$ cat src/rtl/seq_multiplier_taint_hs.sv
// Sequential shift-add multiplier with K-bit radix, optional signed mode,
// optional early exit, valid/ready handshakes and split data/control taint.
module seq_multiplier_taint_hs #(
    parameter int WIDTH      = 32,
    parameter int K          = 1,
    parameter int EARLY_EXIT = 1
) (
    input  logic               clk,
    input  logic               rst,
    input  logic               in_valid,
    input  logic               in_valid_t,
    output logic               in_ready,
    output logic               in_ready_t,
    input  logic [WIDTH-1:0]   multiplier,
    input  logic               multiplier_t,
    input  logic [WIDTH-1:0]   multiplicand,
    input  logic               multiplicand_t,
    input  logic               signed_mode,
    input  logic               signed_mode_t,
    output logic               out_valid,
    output logic               out_valid_t,
    input  logic               out_ready,
    input  logic               out_ready_t,
    output logic [2*WIDTH-1:0] product,
    output logic               product_t,
    output logic               busy
);

    localparam int NITER = WIDTH / K;
    localparam int CW    = $clog2(NITER + 1);
    localparam int PW    = 2 * WIDTH;

    generate
        if (K < 1 || (WIDTH % K) != 0) begin : g_bad_radix
            $error("seq_multiplier_taint_hs: WIDTH must be a multiple of K");
        end
    endgenerate

    typedef enum logic [1:0] {S_IDLE, S_CALC, S_DONE} state_t;

    state_t           state_q, state_d;
    logic [WIDTH-1:0] mplier_q, mplier_d;
    logic [PW-1:0]    mcand_q, mcand_d;
    logic [PW-1:0]    acc_q, acc_d;
    logic [CW-1:0]    cnt_q, cnt_d;
    logic             neg_q, neg_d;
    logic             data_t_q, data_t_d;
    logic             ctrl_t_q, ctrl_t_d;
    logic [PW-1:0]    product_q, product_d;
    logic             product_t_q, product_t_d;

    logic [WIDTH-1:0] mag_a, mag_b;
    logic [PW-1:0]    partial;
    logic             ee_on;

    assign ee_on = (EARLY_EXIT != 0);

    // Operand magnitudes; the most negative value maps onto 2^(WIDTH-1) unchanged.
    always_comb begin
        mag_a = multiplier;
        mag_b = multiplicand;
        if (signed_mode && multiplier[WIDTH-1]) mag_a = -multiplier;
        if (signed_mode && multiplicand[WIDTH-1]) mag_b = -multiplicand;
    end

    // Partial product for the low K multiplier bits, as K shifted adds.
    always_comb begin
        partial = '0;
        for (int unsigned j = 0; j < K; j++) begin
            if (mplier_q[j]) partial = partial + (mcand_q << j);
        end
    end

    // Next-state and datapath updates for IDLE/CALC/DONE.
    always_comb begin
        state_d     = state_q;
        mplier_d    = mplier_q;
        mcand_d     = mcand_q;
        acc_d       = acc_q;
        cnt_d       = cnt_q;
        neg_d       = neg_q;
        data_t_d    = data_t_q;
        ctrl_t_d    = ctrl_t_q;
        product_d   = product_q;
        product_t_d = product_t_q;
        case (state_q)
            S_IDLE: begin
                if (in_valid) begin
                    mplier_d = mag_a;
                    mcand_d  = {{WIDTH{1'b0}}, mag_b};
                    acc_d    = '0;
                    cnt_d    = '0;
                    neg_d    = signed_mode & (multiplier[WIDTH-1] ^ multiplicand[WIDTH-1]);
                    data_t_d = multiplier_t | multiplicand_t | signed_mode_t;
                    ctrl_t_d = in_valid_t | (ee_on & multiplier_t);
                    state_d  = S_CALC;
                end
            end
            S_CALC: begin
                acc_d    = acc_q + partial;
                mcand_d  = mcand_q << K;
                mplier_d = mplier_q >> K;
                cnt_d    = cnt_q + 1'b1;
                if (cnt_d == CW'(NITER) || (ee_on && mplier_d == '0)) begin
                    product_d   = neg_q ? -acc_d : acc_d;
                    product_t_d = data_t_q;
                    state_d     = S_DONE;
                end
            end
            S_DONE: begin
                if (out_ready) begin
                    state_d = S_IDLE;
                    if (out_ready_t) ctrl_t_d = 1'b1;
                end
            end
            default: state_d = S_IDLE;
        endcase
    end

    // State and datapath registers with synchronous reset.
    always_ff @(posedge clk) begin
        if (rst) begin
            state_q     <= S_IDLE;
            mplier_q    <= '0;
            mcand_q     <= '0;
            acc_q       <= '0;
            cnt_q       <= '0;
            neg_q       <= 1'b0;
            data_t_q    <= 1'b0;
            ctrl_t_q    <= 1'b0;
            product_q   <= '0;
            product_t_q <= 1'b0;
        end else begin
            state_q     <= state_d;
            mplier_q    <= mplier_d;
            mcand_q     <= mcand_d;
            acc_q       <= acc_d;
            cnt_q       <= cnt_d;
            neg_q       <= neg_d;
            data_t_q    <= data_t_d;
            ctrl_t_q    <= ctrl_t_d;
            product_q   <= product_d;
            product_t_q <= product_t_d;
        end
    end

    assign in_ready    = (state_q == S_IDLE);
    assign out_valid   = (state_q == S_DONE);
    assign busy        = (state_q != S_IDLE);
    assign in_ready_t  = ctrl_t_q;
    assign out_valid_t = ctrl_t_q;
    assign product     = product_q;
    assign product_t   = product_t_q;

endmodule

$ cat config.mk
export PLATFORM = asap7
export DESIGN_NAME = seq_multiplier_taint_hs
export DESIGN_NICKNAME = d
export VERILOG_FILES = /design/src/rtl/seq_multiplier_taint_hs.sv
export SDC_FILE = /design/constraint.sdc
export NUM_CORES = 1
export LEC_CHECK = 0
export ABC_AREA = 1
export BUFFER_PORTS_ARGS = -buffer_cell BUFx4_ASAP7_75t_R
export CAP_MARGIN = 20
export CORE_MARGIN = 1.5
export CORE_UTILIZATION = 67
export CORNER = BC
export CTS_BUF_LIST = BUFx8_ASAP7_75t_R
export DETAILED_ROUTE_END_ITERATION = 8
export PLACE_DENSITY = 0.89
export SETUP_SLACK_MARGIN = 10.0
export SYNTH_ARGS = -nofsm -noshare
export SYNTH_HDL_FRONTEND = slang
export SYNTH_SLANG_ARGS = --single-unit
export TNS_END_PERCENT = 20
$ cat constraint.sdc
# times in ps, capacitances in fF
create_clock -name clk -period 810 [get_ports clk]
set_clock_uncertainty 20 [all_clocks]
set_input_delay 40.5 -clock clk [delete_from_list [all_inputs] [get_ports clk]]
set_output_delay 40.5 -clock clk [all_outputs]
set_load 2 [all_outputs]
==> implementation parameters, run 1 <==
Parameter                              Value

Global routing
  Overflow after GRT ... 0
  Global-route wire length before repair ... 11,900 um
  Pin count of the biggest net entering global routing ... 76
  Tot GR Track Use ... 14.1%
  Number of global-route vias before repair ... 23,400

Drt
  Via count ... 25,500
  Count of routing violations after the opening detailed-route iteration ... 472
  Total detailed-routing wirelength ... 7660 um
  Post-route DRC ... 0
  Routed wire length per instance ... 2.31 um
  Detail Route Antenna Nets ... 0
  Post-detailed-route via-to-cell ratio ... 7.70
  Number of iterations in the first detailed-routing pass ... 4

Cells and area
  Layout overhead on the synthesized area ... 6.39%
  Proportion of layout cells with a drive suffix above 1 ... 26.4%
  Filler-free cell count of the finished design ... 3,315
  Count of inserted antenna diode cells ... 0
  Final Net Count ... 3,207

Worst setup path
  Max incr delay on CP ... 113 ps
  Critical path peak fanout ... 38
  Slowest stage cell on the critical path ... DFFHQNx2_ASAP7_75t_R
  Worst path buffer plus inverter count ... 0
  Worst endpoint required time ... 842 ps
  CP dominant cell by count ... NAND2x1_ASAP7_75t_R
  Delay-heaviest family, CP ... simple AND/OR/NAND/NOR gates
  Worst endpoint data arrival time ... 602 ps
  Type of the setup path with the least slack ... register to register
  Sort of element at the end of the critical path ... register
  Cell-by-cell listing of the critical path ... NOR2x2 > NAND2x1 > FAx1 > OR2x2 > NOR2x1 > NAND2x1 > NOR2x1 > NAND2x1 > NOR3x1 > NAND3x1 > NOR3x2 > NAND2x1 > OAI21x1 > NAND3x2 > NOR2x1 > XOR2x2 > AOI21x1
  Startpoint class of the critical path ... register

Timing
  Headroom to the max-slew limit ... 34.3%
  Transition time at the pin with the least slew margin ... 210 ps
  Minimum clock period after layout ... 571 ps
  Share of the clock period used by the worst path after layout ... 70.5%
  Final Hold Vio Count ... 0
  Final WS setup ... 239 ps
  Setup repair after global routing missed its margin ... no
  Upper clock frequency limit ... 1.75 GHz
  Number of setup violations in the final report ... 0
  Final TNS setup ... 0 ps
  Fin. max-slew vios ... 0

Worst hold path
  Worst min-delay path category ... primary input to register

CTS
  Clock latency on the worst-skew pair ... 68 ps
  Htree depth ... 1
  Cts bufs inserted ... 28
  Root Buffer ... BUFx8_ASAP7_75t_R
  CTS tree ... built
  TritonCTS Sinks ... 236
  Post-CTS Resized ... 0
  Worst-case clock buffer depth ... 3
  Register clock-pin slew on the reported worst setup and hold paths ... 12 ps

Die
  Die Span Y ... 25.3 um
  CORE AREA ... 493 sq um
  Die Area ... 639 sq um
  Horizontal die dimension ... 25.3 um
  Number of standard-cell rows in the floorplan ... 82
  Initial core utilization ... 67.5%
  Count of pins on the block boundary ... 144

Yosys
  Leading register cell type out of synthesis ... DFFHQNx1_ASAP7_75t_R
  Post-Syn Instances ... 3,020
  Number of distinct library cell variants in the gate-level netlist after synthesis ... 41
  Ys Warns ... 1
  Syn_area_per_cell ... 0.110 sq um
  Number of register bits inferred by synthesis ... 236
  Fraction of registers with async set or reset after synthesis ... 0%
  Syn nets ... 3,095
  Netlist area before placement ... 333 sq um
  Portion of the post-synthesis area used by sequential elements ... 20.7%

Place
  Cell count after placement ... 3,225
  Pre-CTS WS ... 244 ps
  Quantity of I/O buffers inserted on ports ... 143
  Placer Congestion ... 0.700
  DP HPWL ... 6190 um

Status
  Outcome ... complete, no violations

Pwr
  Leak Pwr ... 0.241 uW
  Total power consumption of the routed design ... 1120 uW
  Maximum vdd ir drop ... 1.66 mV
  Areal power density over the cells ... 3160 nW/um^2

Flow run
  Count of maximum capacitance violations ... 0
path summary, 6_finish.rpt:
path                                 start                       end  slack, ps  depth (start not counted)
hold reg to reg    product[1]$_SDFFE_PP0P_   product[1]$_SDFFE_PP0P_         20                          1
setup / recovery  mplier_q[0]$_SDFFE_PP0P_  product[48]$_SDFFE_PP0P_        239                         17
setup reg to reg  mplier_q[0]$_SDFFE_PP0P_  product[48]$_SDFFE_PP0P_        239                         17
hold / removal            multiplicand[24]  mcand_q[24]$_SDFFE_PP0P_          2                          4
state kept, by name, indices dropped and copies added (netlist names):
| register | cells |
|---|---|
| state_q | 2 |
| acc_q | 64 |
| data_t_q | 1 |
| in_ready_t | 1 |
| mplier_q | 32 |
| mcand_q | 64 |
| product | 64 |
| neg_q | 1 |
| cnt_q | 6 |
| product_t | 1 |
layout by cell type, fill, tap and decap left out, types with 9 or more instances in the layout:
| master | Yosys | routed |
|---|---|---|
| XNOR2x2_ASAP7_75t_R | 17 | 17 |
| BUFx4_ASAP7_75t_R | 0 | 143 |
| NAND2x1_ASAP7_75t_R | 371 | 371 |
| OR2x2_ASAP7_75t_R | 16 | 16 |
| BUFx2_ASAP7_75t_R | 106 | 41 |
| AO21x1_ASAP7_75t_R | 170 | 170 |
| AOI21x1_ASAP7_75t_R | 250 | 250 |
| AND3x1_ASAP7_75t_R | 43 | 43 |
| OA211x2_ASAP7_75t_R | 30 | 30 |
| NOR2x2_ASAP7_75t_R | 21 | 24 |
| NOR2x1_ASAP7_75t_R | 413 | 410 |
| INVx2_ASAP7_75t_R | 7 | 14 |
| INVx1_ASAP7_75t_R | 475 | 482 |
| AO32x1_ASAP7_75t_R | 78 | 78 |
| AND4x1_ASAP7_75t_R | 9 | 9 |
| OAI21x1_ASAP7_75t_R | 187 | 187 |
| DFFHQNx1_ASAP7_75t_R | 236 | 235 |
| OA21x2_ASAP7_75t_R | 130 | 130 |
| OR4x1_ASAP7_75t_R | 10 | 10 |
| AND2x2_ASAP7_75t_R | 148 | 148 |
| BUFx8_ASAP7_75t_R | 0 | 31 |
| BUFx3_ASAP7_75t_R | 2 | 11 |
| NAND3x1_ASAP7_75t_R | 40 | 40 |
| XOR2x2_ASAP7_75t_R | 207 | 207 |
per-layer routing:
metal | share of wire [%] | wire, um | track usage [%] | vias to the layer above
M1 | - | - | - | 9900
M4 | 14 | 1090 | 3.46 | 242
M3 | 49 | 3730 | 29.4 | 1809
M7 | 0.065 | 5 | 0.0610 | -
M5 | 3.2 | 242 | 2.94 | 18
M6 | 0.091 | 7 | 0.00957 | 6
M2 | 34 | 2580 | 32.5 | 13500
metrics by stage:
stage          util [%]  hold WS (ps)  instance area (sq um)
6_report           71.8          2.34                    354
3_3_place_gp       69.8          20.5                    344
3_5_place_dp       69.9          20.6                    345
2_1_floorplan         -          19.1                    333
4_1_cts            71.8         0.335                    354
5_1_grt            71.8         0.701                    354
logic make-up (layout without fill, tap and decap cells):
kind of cell / after synthesis / count (layout) / share of synthesized area, %
buffers and inverters: 599 / 730 / 9.25
adder cells (fa/ha/maj): 1 / 1 / 0.0614
AND/OR/NAND/NOR: 1097 / 1097 / 30.7
flip-flops: 236 / 236 / 20.7
AO/OA/AOI/OAI: 858 / 858 / 28.2
XOR/XNOR: 229 / 229 / 11.1
Yosys cell counts (all sizes together) (10+ instances only):
library cell,instances,area (sq um)
INV,483,21.3
NOR2,434,39.2
NAND2,379,33.6
AOI21,250,29.2
DFFHQN,236,68.8
XOR2,211,33.9
OAI21,187,21.8
AO21,170,14.9
AND2,148,12.9
OA21,130,13.3
BUF,116,9.51
AO32,78,9.10
AND3,44,3.97
NAND3,41,6.71
OA211,30,3.50
XNOR2,18,2.90
OR2,16,1.40
OR4,10,1.02
report_power, final:
group | internal, uW | switching (uW) | total, uW
combinational | 133 | 163 | 297
sequential | 460 | 18.0 | 478
clock | 178 | 167 | 345
total | 772 | 348 | 1120
timing repair:
item,4_1_cts,5_1_grt
endpoints found under the hold margin,32,0
setup buffers,0,0
hold buffers,41,0
worst register-to-register path: stages (launching register included):
cell and delay (ps):
DFFHQNx2_ASAP7_75t_R 113, NOR2x2_ASAP7_75t_R 55, NAND2x1_ASAP7_75t_R 24, FAx1_ASAP7_75t_R 69
OR2x2_ASAP7_75t_R 30, NOR2x1_ASAP7_75t_R 11, NAND2x1_ASAP7_75t_R 15, NOR2x1_ASAP7_75t_R 16
NAND2x1_ASAP7_75t_R 18, NOR3x1_ASAP7_75t_R 21, NAND3x1_ASAP7_75t_R 29, NOR3x2_ASAP7_75t_R 21
NAND2x1_ASAP7_75t_R 16, OAI21x1_ASAP7_75t_R 24, NAND3x2_ASAP7_75t_R 30, NOR2x1_ASAP7_75t_R 14
XOR2x2_ASAP7_75t_R 22, AOI21x1_ASAP7_75t_R 8
layout make-up:
cell class | instances | area, sq um
Timing Repair Buffer | 198 | 19.3
Inverter | 483 | 21.3
Clock buffer | 31 | 5.42
Clock inverter | 18 | 0.933
Sequential cell | 236 | 68.8
Multi-Input combinational cell | 2185 | 233
Fill cell | 2477 | 139
Tap cell | 164 | 4.78
Power figures use the tool's default switching activity.
==> inputs of run 2 (changes only) <==
CORE_UTILIZATION = 64   (was 67)
PLACE_DENSITY = 0.86   (was 0.89)
clock period = 595 ps   (was 810 ps; I/O delays follow)
==> run 2 against run 1 <==
Against the previous run:
- fmax increased by 8.7%
- first-iteration DRC count stayed put
- combinational power is 43% higher
- worst hold slack gained 2.0 ps
- largest power group unchanged
- final cell count up 2.7%
- core utilization decreased by 1.0 points
- register-to-register slack got worse by 170 ps
- design area is 2.0% higher
- die area rose by 4.1%
- non-clock buffer count grew 85
- wire length is 3.8% higher
- sequential power grew 36%
==> implementation parameters, run 2 (synthesis results as in run 1) <==
Parameter                              Value

Timing
  Setup repair after global routing missed its margin ... no
  Final TNS setup ... 0 ps (unchanged)
  Final Hold Vio Count ... 0 (unchanged)
  Headroom to the max-slew limit ... 25.3% (-9.0 points)
  Share of the clock period used by the worst path after layout ... 88.2% (+18 points)
  Upper clock frequency limit ... 1.91 GHz (+8.7%)
  Transition time at the pin with the least slew margin ... 239 ps (+28.7 ps)
  Fin. max-slew vios ... 0 (unchanged)
  Minimum clock period after layout ... 525 ps (-45.8 ps)
  Number of setup violations in the final report ... 0 (unchanged)
  Final WS setup ... 70.1 ps (-169 ps)

Global routing
  GRT Max-Usage Layer ... M2
  Routing usage on M2 ... 31.7% (-0.84 points)
  Overflow after GRT ... 0 (unchanged)
  Pin count of the biggest net entering global routing ... 75 (-1.3%)
  Tot GR Track Use ... 14.0% (-0.070 points)
  Global routing M4 resource utilization ... 3.95% (+0.49 points)
  Global-route wire length before repair ... 12,300 um (+3.6%)
  M3 Use GR ... 29.1% (-0.29 points)
  Number of global-route vias before repair ... 24,000 (+2.8%)

Place
  Post-placement cell area ... 345 sq um (about the same)
  DP HPWL ... 6240 um (+0.85%)
  Pre-CTS WS ... 94.0 ps (-150 ps)
  Quantity of I/O buffers inserted on ports ... 143 (unchanged)
  Cell count after placement ... 3,229 (+0.12%)
  Placer Congestion ... 0.704 (+0.50%)

Drt
  Via count ... 25,900 (+1.6%)
  Detail Route Antenna Nets ... 0 (unchanged)
  Post-detailed-route via-to-cell ratio ... 7.62 (-1.0%)
  Post-route DRC ... 0 (unchanged)
  Count of routing violations after the opening detailed-route iteration ... 472 (unchanged)
  Total detailed-routing wirelength ... 7950 um (+3.8%)
  Routed wire length per instance ... 2.34 um (+1.1%)
  Number of iterations in the first detailed-routing pass ... 6 (+2)

Die
  Initial core utilization ... 65.3% (-2.2 points)
  Count of pins on the block boundary ... 144 (unchanged)
  Horizontal die dimension ... 25.8 um (+2.0%)
  Die Area ... 666 sq um (+4.1%)
  Number of standard-cell rows in the floorplan ... 83 (+1.2%)
  CORE AREA ... 509 sq um (+3.4%)
  Die Span Y ... 25.8 um (+2.0%)

Pwr
  Switching component of the power ... 486 uW (+40%)
  Total power consumption of the routed design ... 1570 uW (+40%)
  Int Pwr ... 1090 uW (+41%)
  Combinational group share of total power ... 27.0% (+0.5 points)
  Switching share of power ... 30.9% (-0.18 points)
  Areal power density over the cells ... 4360 nW/um^2 (+38%)
  Flop pwr share ... 41.2% (-1.5 points)
  Maximum vdd ir drop ... 2.21 mV (+33%)
  Leak Pwr ... 0.245 uW (+1.9%)
  Proportion of power drawn by the clock network ... 31.8% (+1.0 points)

Cells and area
  Filler Cell Count ... 2,561 (+3.4%)
  Layout overhead on the synthesized area ... 8.48%
  Final Net Count ... 3,293 (+2.7%)
  Count of inserted antenna diode cells ... 0 (unchanged)
  Final design area excluding fillers ... 361 sq um (+2.0%)
  Most frequent cells in the layout ... INVx1_ASAP7_75t_R, NOR2x1_ASAP7_75t_R, NAND2x1_ASAP7_75t_R, AOI21x1_ASAP7_75t_R, DFFHQNx1_ASAP7_75t_R
  Most frequent standard cell in the layout excluding fill and tap cells ... INVx1_ASAP7_75t_R
  Proportion of layout cells with a drive suffix above 1 ... 28.5% (+2.1 points)
  Filler-free cell count of the finished design ... 3,403 (+2.7%)

Worst hold path
  Worst min-delay path category ... primary input to register

CTS
  Post-CTS Resized ... 0 (unchanged)
  TritonCTS Sinks ... 236 (unchanged)
  Clock latency on the worst-skew pair ... 66 ps (about the same)
  CTS tree ... built
  Register clock-pin slew on the reported worst setup and hold paths ... 12 ps (about the same)
  Root Buffer ... BUFx8_ASAP7_75t_R
  Worst-case clock buffer depth ... 3 (unchanged)
  Htree depth ... 1 (unchanged)
  Cts bufs inserted ... 29 (+3.6%)

Worst setup path
  Critical path peak fanout ... 35 (-7.9%)
  Type of the setup path with the least slack ... register to register
  Startpoint class of the critical path ... register
  Worst endpoint required time ... 635 ps (-207 ps)
  Sort of element at the end of the critical path ... register
  Worst endpoint data arrival time ... 565 ps (-37 ps)

Flow run
  Count of maximum capacitance violations ... 0 (unchanged)

Status
  Outcome ... complete, no violations
[run 2: changes by cell type in the layout (fill, tap and decap cells not counted)]
cell | previous run | this run
INVx2_ASAP7_75t_R | 14 | 13
BUFx6f_ASAP7_75t_R | 1 | 7
BUFx8_ASAP7_75t_R | 31 | 34
CKINVDCx6p67_ASAP7_75t_R | 0 | 1
BUFx16f_ASAP7_75t_R | 2 | 0
BUFx2_ASAP7_75t_R | 41 | 124
INVx1_ASAP7_75t_R | 482 | 478
BUFx3_ASAP7_75t_R | 11 | 9
INVx3_ASAP7_75t_R | 4 | 6
[run 2: final timing paths]
check	endpoint	slack, ps	depth (start not counted)	start
setup / recovery	product[61]$_SDFFE_PP0P_	70	21	mplier_q[0]$_SDFFE_PP0P_
hold / removal	mcand_q[0]$_SDFFE_PP0P_	4	5	in_valid
setup reg to reg	product[61]$_SDFFE_PP0P_	70	21	mplier_q[0]$_SDFFE_PP0P_
hold reg to reg	product[1]$_SDFFE_PP0P_	21	1	product[1]$_SDFFE_PP0P_
[run 2: repair_timing]
| item | in CTS | in global routing |
|---|---|---|
| endpoints found under the hold margin | 59 | 0 |
| setup buffers | 0 | 0 |
| hold buffers | 124 | 0 |
[run 2: cell type report]
class / instances / area (sq um) / share of cell area (%)
clock buffers: 34 / 5.95 / 1.65
inverters: 483 / 21.3 / 5.92
flip-flops and latches: 236 / 68.8 / 19.1
well taps: 166 / 4.84 / 1.34
multi-input cells: 2185 / 233 / 64.6
clock inverters: 16 / 1.20 / 0.331
repair buffers: 283 / 25.4 / 7.05
[run 2: layer usage]
layer	routed length, um	up-vias
M1	-	10100
M2	2670	13700
M3	3840	1874
M4	1160	220
M5	244	14
M6	23	6
M7	14	-
[run 2: stage by stage]
stage | hold slack [ps] | utilization, %
final | 4.32 | 70.8
after detailed placement | 20.8 | 67.7
after global routing | 3.31 | 70.8
after CTS | 0.223 | 70.8
after floorplan | 19.1 | -
after global placement | 20.8 | 67.7
[run 2: power by group through the flow]
stage	clock network, uW	registers (uW)	logic (uW)
CTS	501	648	418
detailed placement	0	666	397
global placement	0	666	392
finish	500	648	424
global route	521	649	439
floorplan	0	661	348
[run 2: worst max-delay path: stages, from the launching register on]
cell and delay [ps]:
DFFHQNx2_ASAP7_75t_R 73, BUFx6f_ASAP7_75t_R 33, NOR2x1_ASAP7_75t_R 36, XOR2x2_ASAP7_75t_R 34
NAND2x1_ASAP7_75t_R 20, NOR2x1_ASAP7_75t_R 23, NAND2x1_ASAP7_75t_R 25, NOR2x1_ASAP7_75t_R 20
INVx2_ASAP7_75t_R 12, NOR2x1_ASAP7_75t_R 14, INVx1_ASAP7_75t_R 12, AOI21x1_ASAP7_75t_R 12
OAI21x1_ASAP7_75t_R 16, NAND2x1_ASAP7_75t_R 16, NAND2x1_ASAP7_75t_R 19, NOR2x1_ASAP7_75t_R 20
NAND2x1_ASAP7_75t_R 16, AOI21x1_ASAP7_75t_R 12, NAND3x1_ASAP7_75t_R 24, AOI21x1_ASAP7_75t_R 10
NAND2x1_ASAP7_75t_R 11, AOI21x1_ASAP7_75t_R 7
==> inputs of run 3 (changes only) <==
CORE_UTILIZATION = 36   (was 64)
PLACE_DENSITY = 0.55   (was 0.86)
==> run 3 against run 2 <==
Against the previous run:
- sequential cell count stayed put
- total power is 3.6% higher
- non-clock buffer count is 16 lower
- die area is 68% higher
- critical path depth is 3 lower
- design area is 0.89% higher
- combinational power is 0.9% lower
- via count is 3.3% lower
- sequential power hardly changed
- fmax is 2.8% higher
- final cell count is 3.1% higher
- critical endpoint is now product[48]$_SDFFE_PP0P_
- largest power group unchanged
==> implementation parameters, run 3 (synthesis results as in run 1) <==
Parameter                              Value

Timing
  Upper clock frequency limit ... 1.96 GHz (+2.8%)
  Transition time at the pin with the least slew margin ... 257 ps (+18.2 ps)
  Minimum clock period after layout ... 510 ps (-14.5 ps)
  Final Hold Vio Count ... 0 (unchanged)
  Setup repair after global routing missed its margin ... no
  Fin. max-slew vios ... 0 (unchanged)
  Share of the clock period used by the worst path after layout ... 85.8% (-2.4 points)
  Headroom to the max-slew limit ... 19.7% (-5.7 points)
  Number of setup violations in the final report ... 0 (unchanged)
  Final TNS setup ... 0 ps (unchanged)
  Final hold slack ... 6.85 ps (+2.53 ps)

Worst setup path
  Register-to-Register Path Depth ... 18 (-14%)
  Terminus of the critical flop-to-flop path ... product[48]$_SDFFE_PP0P_
  Reg-to-reg critical path startpoint ... mplier_q[0]$_SDFFE_PP0P_
  R2R setup slack ... 85 ps (+14 ps)
  Worst endpoint required time ... 624 ps (-11 ps)
  Worst endpoint data arrival time ... 539 ps (-25 ps)
  Critical path peak fanout ... 18 (-49%)
  Sort of element at the end of the critical path ... register
  Type of the setup path with the least slack ... register to register
  Startpoint class of the critical path ... register

Die
  Number of standard-cell rows in the floorplan ... 112 (+35%)
  Die Span Y ... 33.4 um (+29%)
  Initial core utilization ... 36.2% (-29 points)
  CORE AREA ... 918 sq um (+80%)
  Horizontal die dimension ... 33.4 um (+29%)
  Count of pins on the block boundary ... 144 (unchanged)
  Die Area ... 1120 sq um (+68%)

Drt
  Total detailed-routing wirelength ... 8630 um (+8.5%)
  Post-detailed-route via-to-cell ratio ... 7.15 (-6.2%)
  Wl on M2 ... 3860 um (+45%)
  Routed length on M3 ... 3980 um (+3.7%)
  Count of routing violations after the opening detailed-route iteration ... 365 (-23%)
  Routed wire length per instance ... 2.46 um (+5.3%)
  Detail Route Antenna Nets ... 0 (unchanged)
  Post-route DRC ... 0 (unchanged)
  Top metal layer carrying routed signals ... M5
  Number of iterations in the first detailed-routing pass ... 4 (-2)
  Detailed-routed wire length on M4 ... 649 um (-44%)
  Via count ... 25,100 (-3.3%)

Pwr
  Leak Pwr ... 0.246 uW (+0.19%)
  Total power consumption of the routed design ... 1630 uW (+3.6%)
  Maximum vdd ir drop ... 1.56 mV (-30%)
  Areal power density over the cells ... 4480 nW/um^2 (+2.7%)

Cells and area
  Final Net Count ... 3,282 (-0.33%)
  Filler-free cell count of the finished design ... 3,508 (+3.1%)
  Area used by multi-input combinational logic ... 233 sq um (unchanged)
  Layout overhead on the synthesized area ... 9.45%
  Proportion of layout cells with a drive suffix above 1 ... 28.3% (-0.22 points)
  Combined flip-flop and latch cell area ... 68.8 sq um (unchanged)
  Most frequent standard cell in the layout excluding fill and tap cells ... INVx1_ASAP7_75t_R
  Filler Cell Count ... 4,905 (+92%)
  Count of inserted antenna diode cells ... 0 (unchanged)
  Most frequent cells in the layout ... INVx1_ASAP7_75t_R, NOR2x1_ASAP7_75t_R, NAND2x1_ASAP7_75t_R, AOI21x1_ASAP7_75t_R, DFFHQNx1_ASAP7_75t_R
  Utilization after layout ... 39.7% (-31 points)

Worst hold path
  Hold Crit Endpoint ... mcand_q[8]$_SDFFE_PP0P_
  Hold Crit Start ... multiplicand[8]
  Hold-critical path depth ... 5 (unchanged)
  Worst min-delay path category ... primary input to register

CTS
  Post-CTS Resized ... 0 (unchanged)
  Cts bufs inserted ... 34 (+17%)
  Post CTS Setup Buffer Count ... 0 (unchanged)
  TritonCTS Sinks ... 236 (unchanged)
  Clock latency on the worst-skew pair ... 65 ps (-2 ps)
  Worst-case clock buffer depth ... 3 (unchanged)
  Register clock-pin slew on the reported worst setup and hold paths ... 11 ps (about the same)
  Htree depth ... 2 (+1)
  CTS tree ... built
  Cts hold-fix bufs ... 101 (-19%)
  Root Buffer ... BUFx8_ASAP7_75t_R

Global routing
  Pin count of the biggest net entering global routing ... 76 (+1.3%)
  Global-route wire length before repair ... 12,800 um (+3.4%)
  Overflow after GRT ... 0 (unchanged)
  Tot GR Track Use ... 9.10% (-4.9 points)
  Number of global-route vias before repair ... 22,100 (-7.9%)

Place
  Placer Congestion ... 0.609 (-14%)
  DP HPWL ... 6900 um (+10%)
  Quantity of I/O buffers inserted on ports ... 143 (unchanged)
  Cell count after placement ... 3,351 (+3.8%)

Flow run
  Count of maximum capacitance violations ... 0 (unchanged)

Status
  Outcome ... complete, no violations
-- run 3: worst max path at each step --
stage	startpoint	to	depth (start not counted)
floorplan	mplier_q[0]$_SDFFE_PP0P_	product[44]$_SDFFE_PP0P_	18
global placement	mplier_q[0]$_SDFFE_PP0P_	product[44]$_SDFFE_PP0P_	17
detailed placement	mplier_q[0]$_SDFFE_PP0P_	product[44]$_SDFFE_PP0P_	17
CTS	mplier_q[0]$_SDFFE_PP0P_	product[48]$_SDFFE_PP0P_	18
global route	mplier_q[0]$_SDFFE_PP0P_	product[48]$_SDFFE_PP0P_	18
finish	mplier_q[0]$_SDFFE_PP0P_	product[48]$_SDFFE_PP0P_	18
-- run 3: worst max-delay path: stages (launching register included) --
cell and delay, ps:
DFFHQNx2_ASAP7_75t_R 61, BUFx6f_ASAP7_75t_R 31, NOR2x2_ASAP7_75t_R 16, NAND2x1_ASAP7_75t_R 18, FAx1_ASAP7_75t_R 67, OR2x2_ASAP7_75t_R 29
NOR2x1_ASAP7_75t_R 9, NAND2x1_ASAP7_75t_R 17, NOR2x1_ASAP7_75t_R 17, NAND2x1_ASAP7_75t_R 19, NOR3x1_ASAP7_75t_R 21, NAND3x1_ASAP7_75t_R 29
NOR3x2_ASAP7_75t_R 21, NAND2x1_ASAP7_75t_R 15, OAI21x1_ASAP7_75t_R 24, NAND3x2_ASAP7_75t_R 26, NOR2x1_ASAP7_75t_R 11, XOR2x2_ASAP7_75t_R 21
AOI21x1_ASAP7_75t_R 8
-- run 3: routing by layer --
layer  vias up  global-route usage [%]
M5           0                    1.19
M7           -                       0
M2       13900                    23.5
M6           0                       0
M4         107                    1.93
M3        1051                    17.5
M1       10100                       -
-- run 3: report_power, final --
| group | switching [uW] | internal [uW] |
|---|---|---|
| clock network | 239 | 323 |
| registers | 20.4 | 627 |
| logic | 230 | 190 |
| total | 490 | 1140 |
-- run 3: layout make-up --
type | instances | share of cell area [%]
Timing Repair Buffer | 267 | 6.70
Tap cell | 281 | 2.25
Inverter | 483 | 5.86
Multi-Input combinational cell | 2185 | 64.1
Sequential cell | 236 | 18.9
Clock inverter | 14 | 0.200
Clock buffer | 42 | 2.02
-- run 3: stage by stage --
step                setup slack (ps)  instance area (sq um)
floorplan                        155                    333
global placement                92.2                    349
detailed placement              87.5                    349
CTS                             90.0                    364
global route                    67.7                    364
finish                          84.6                    364
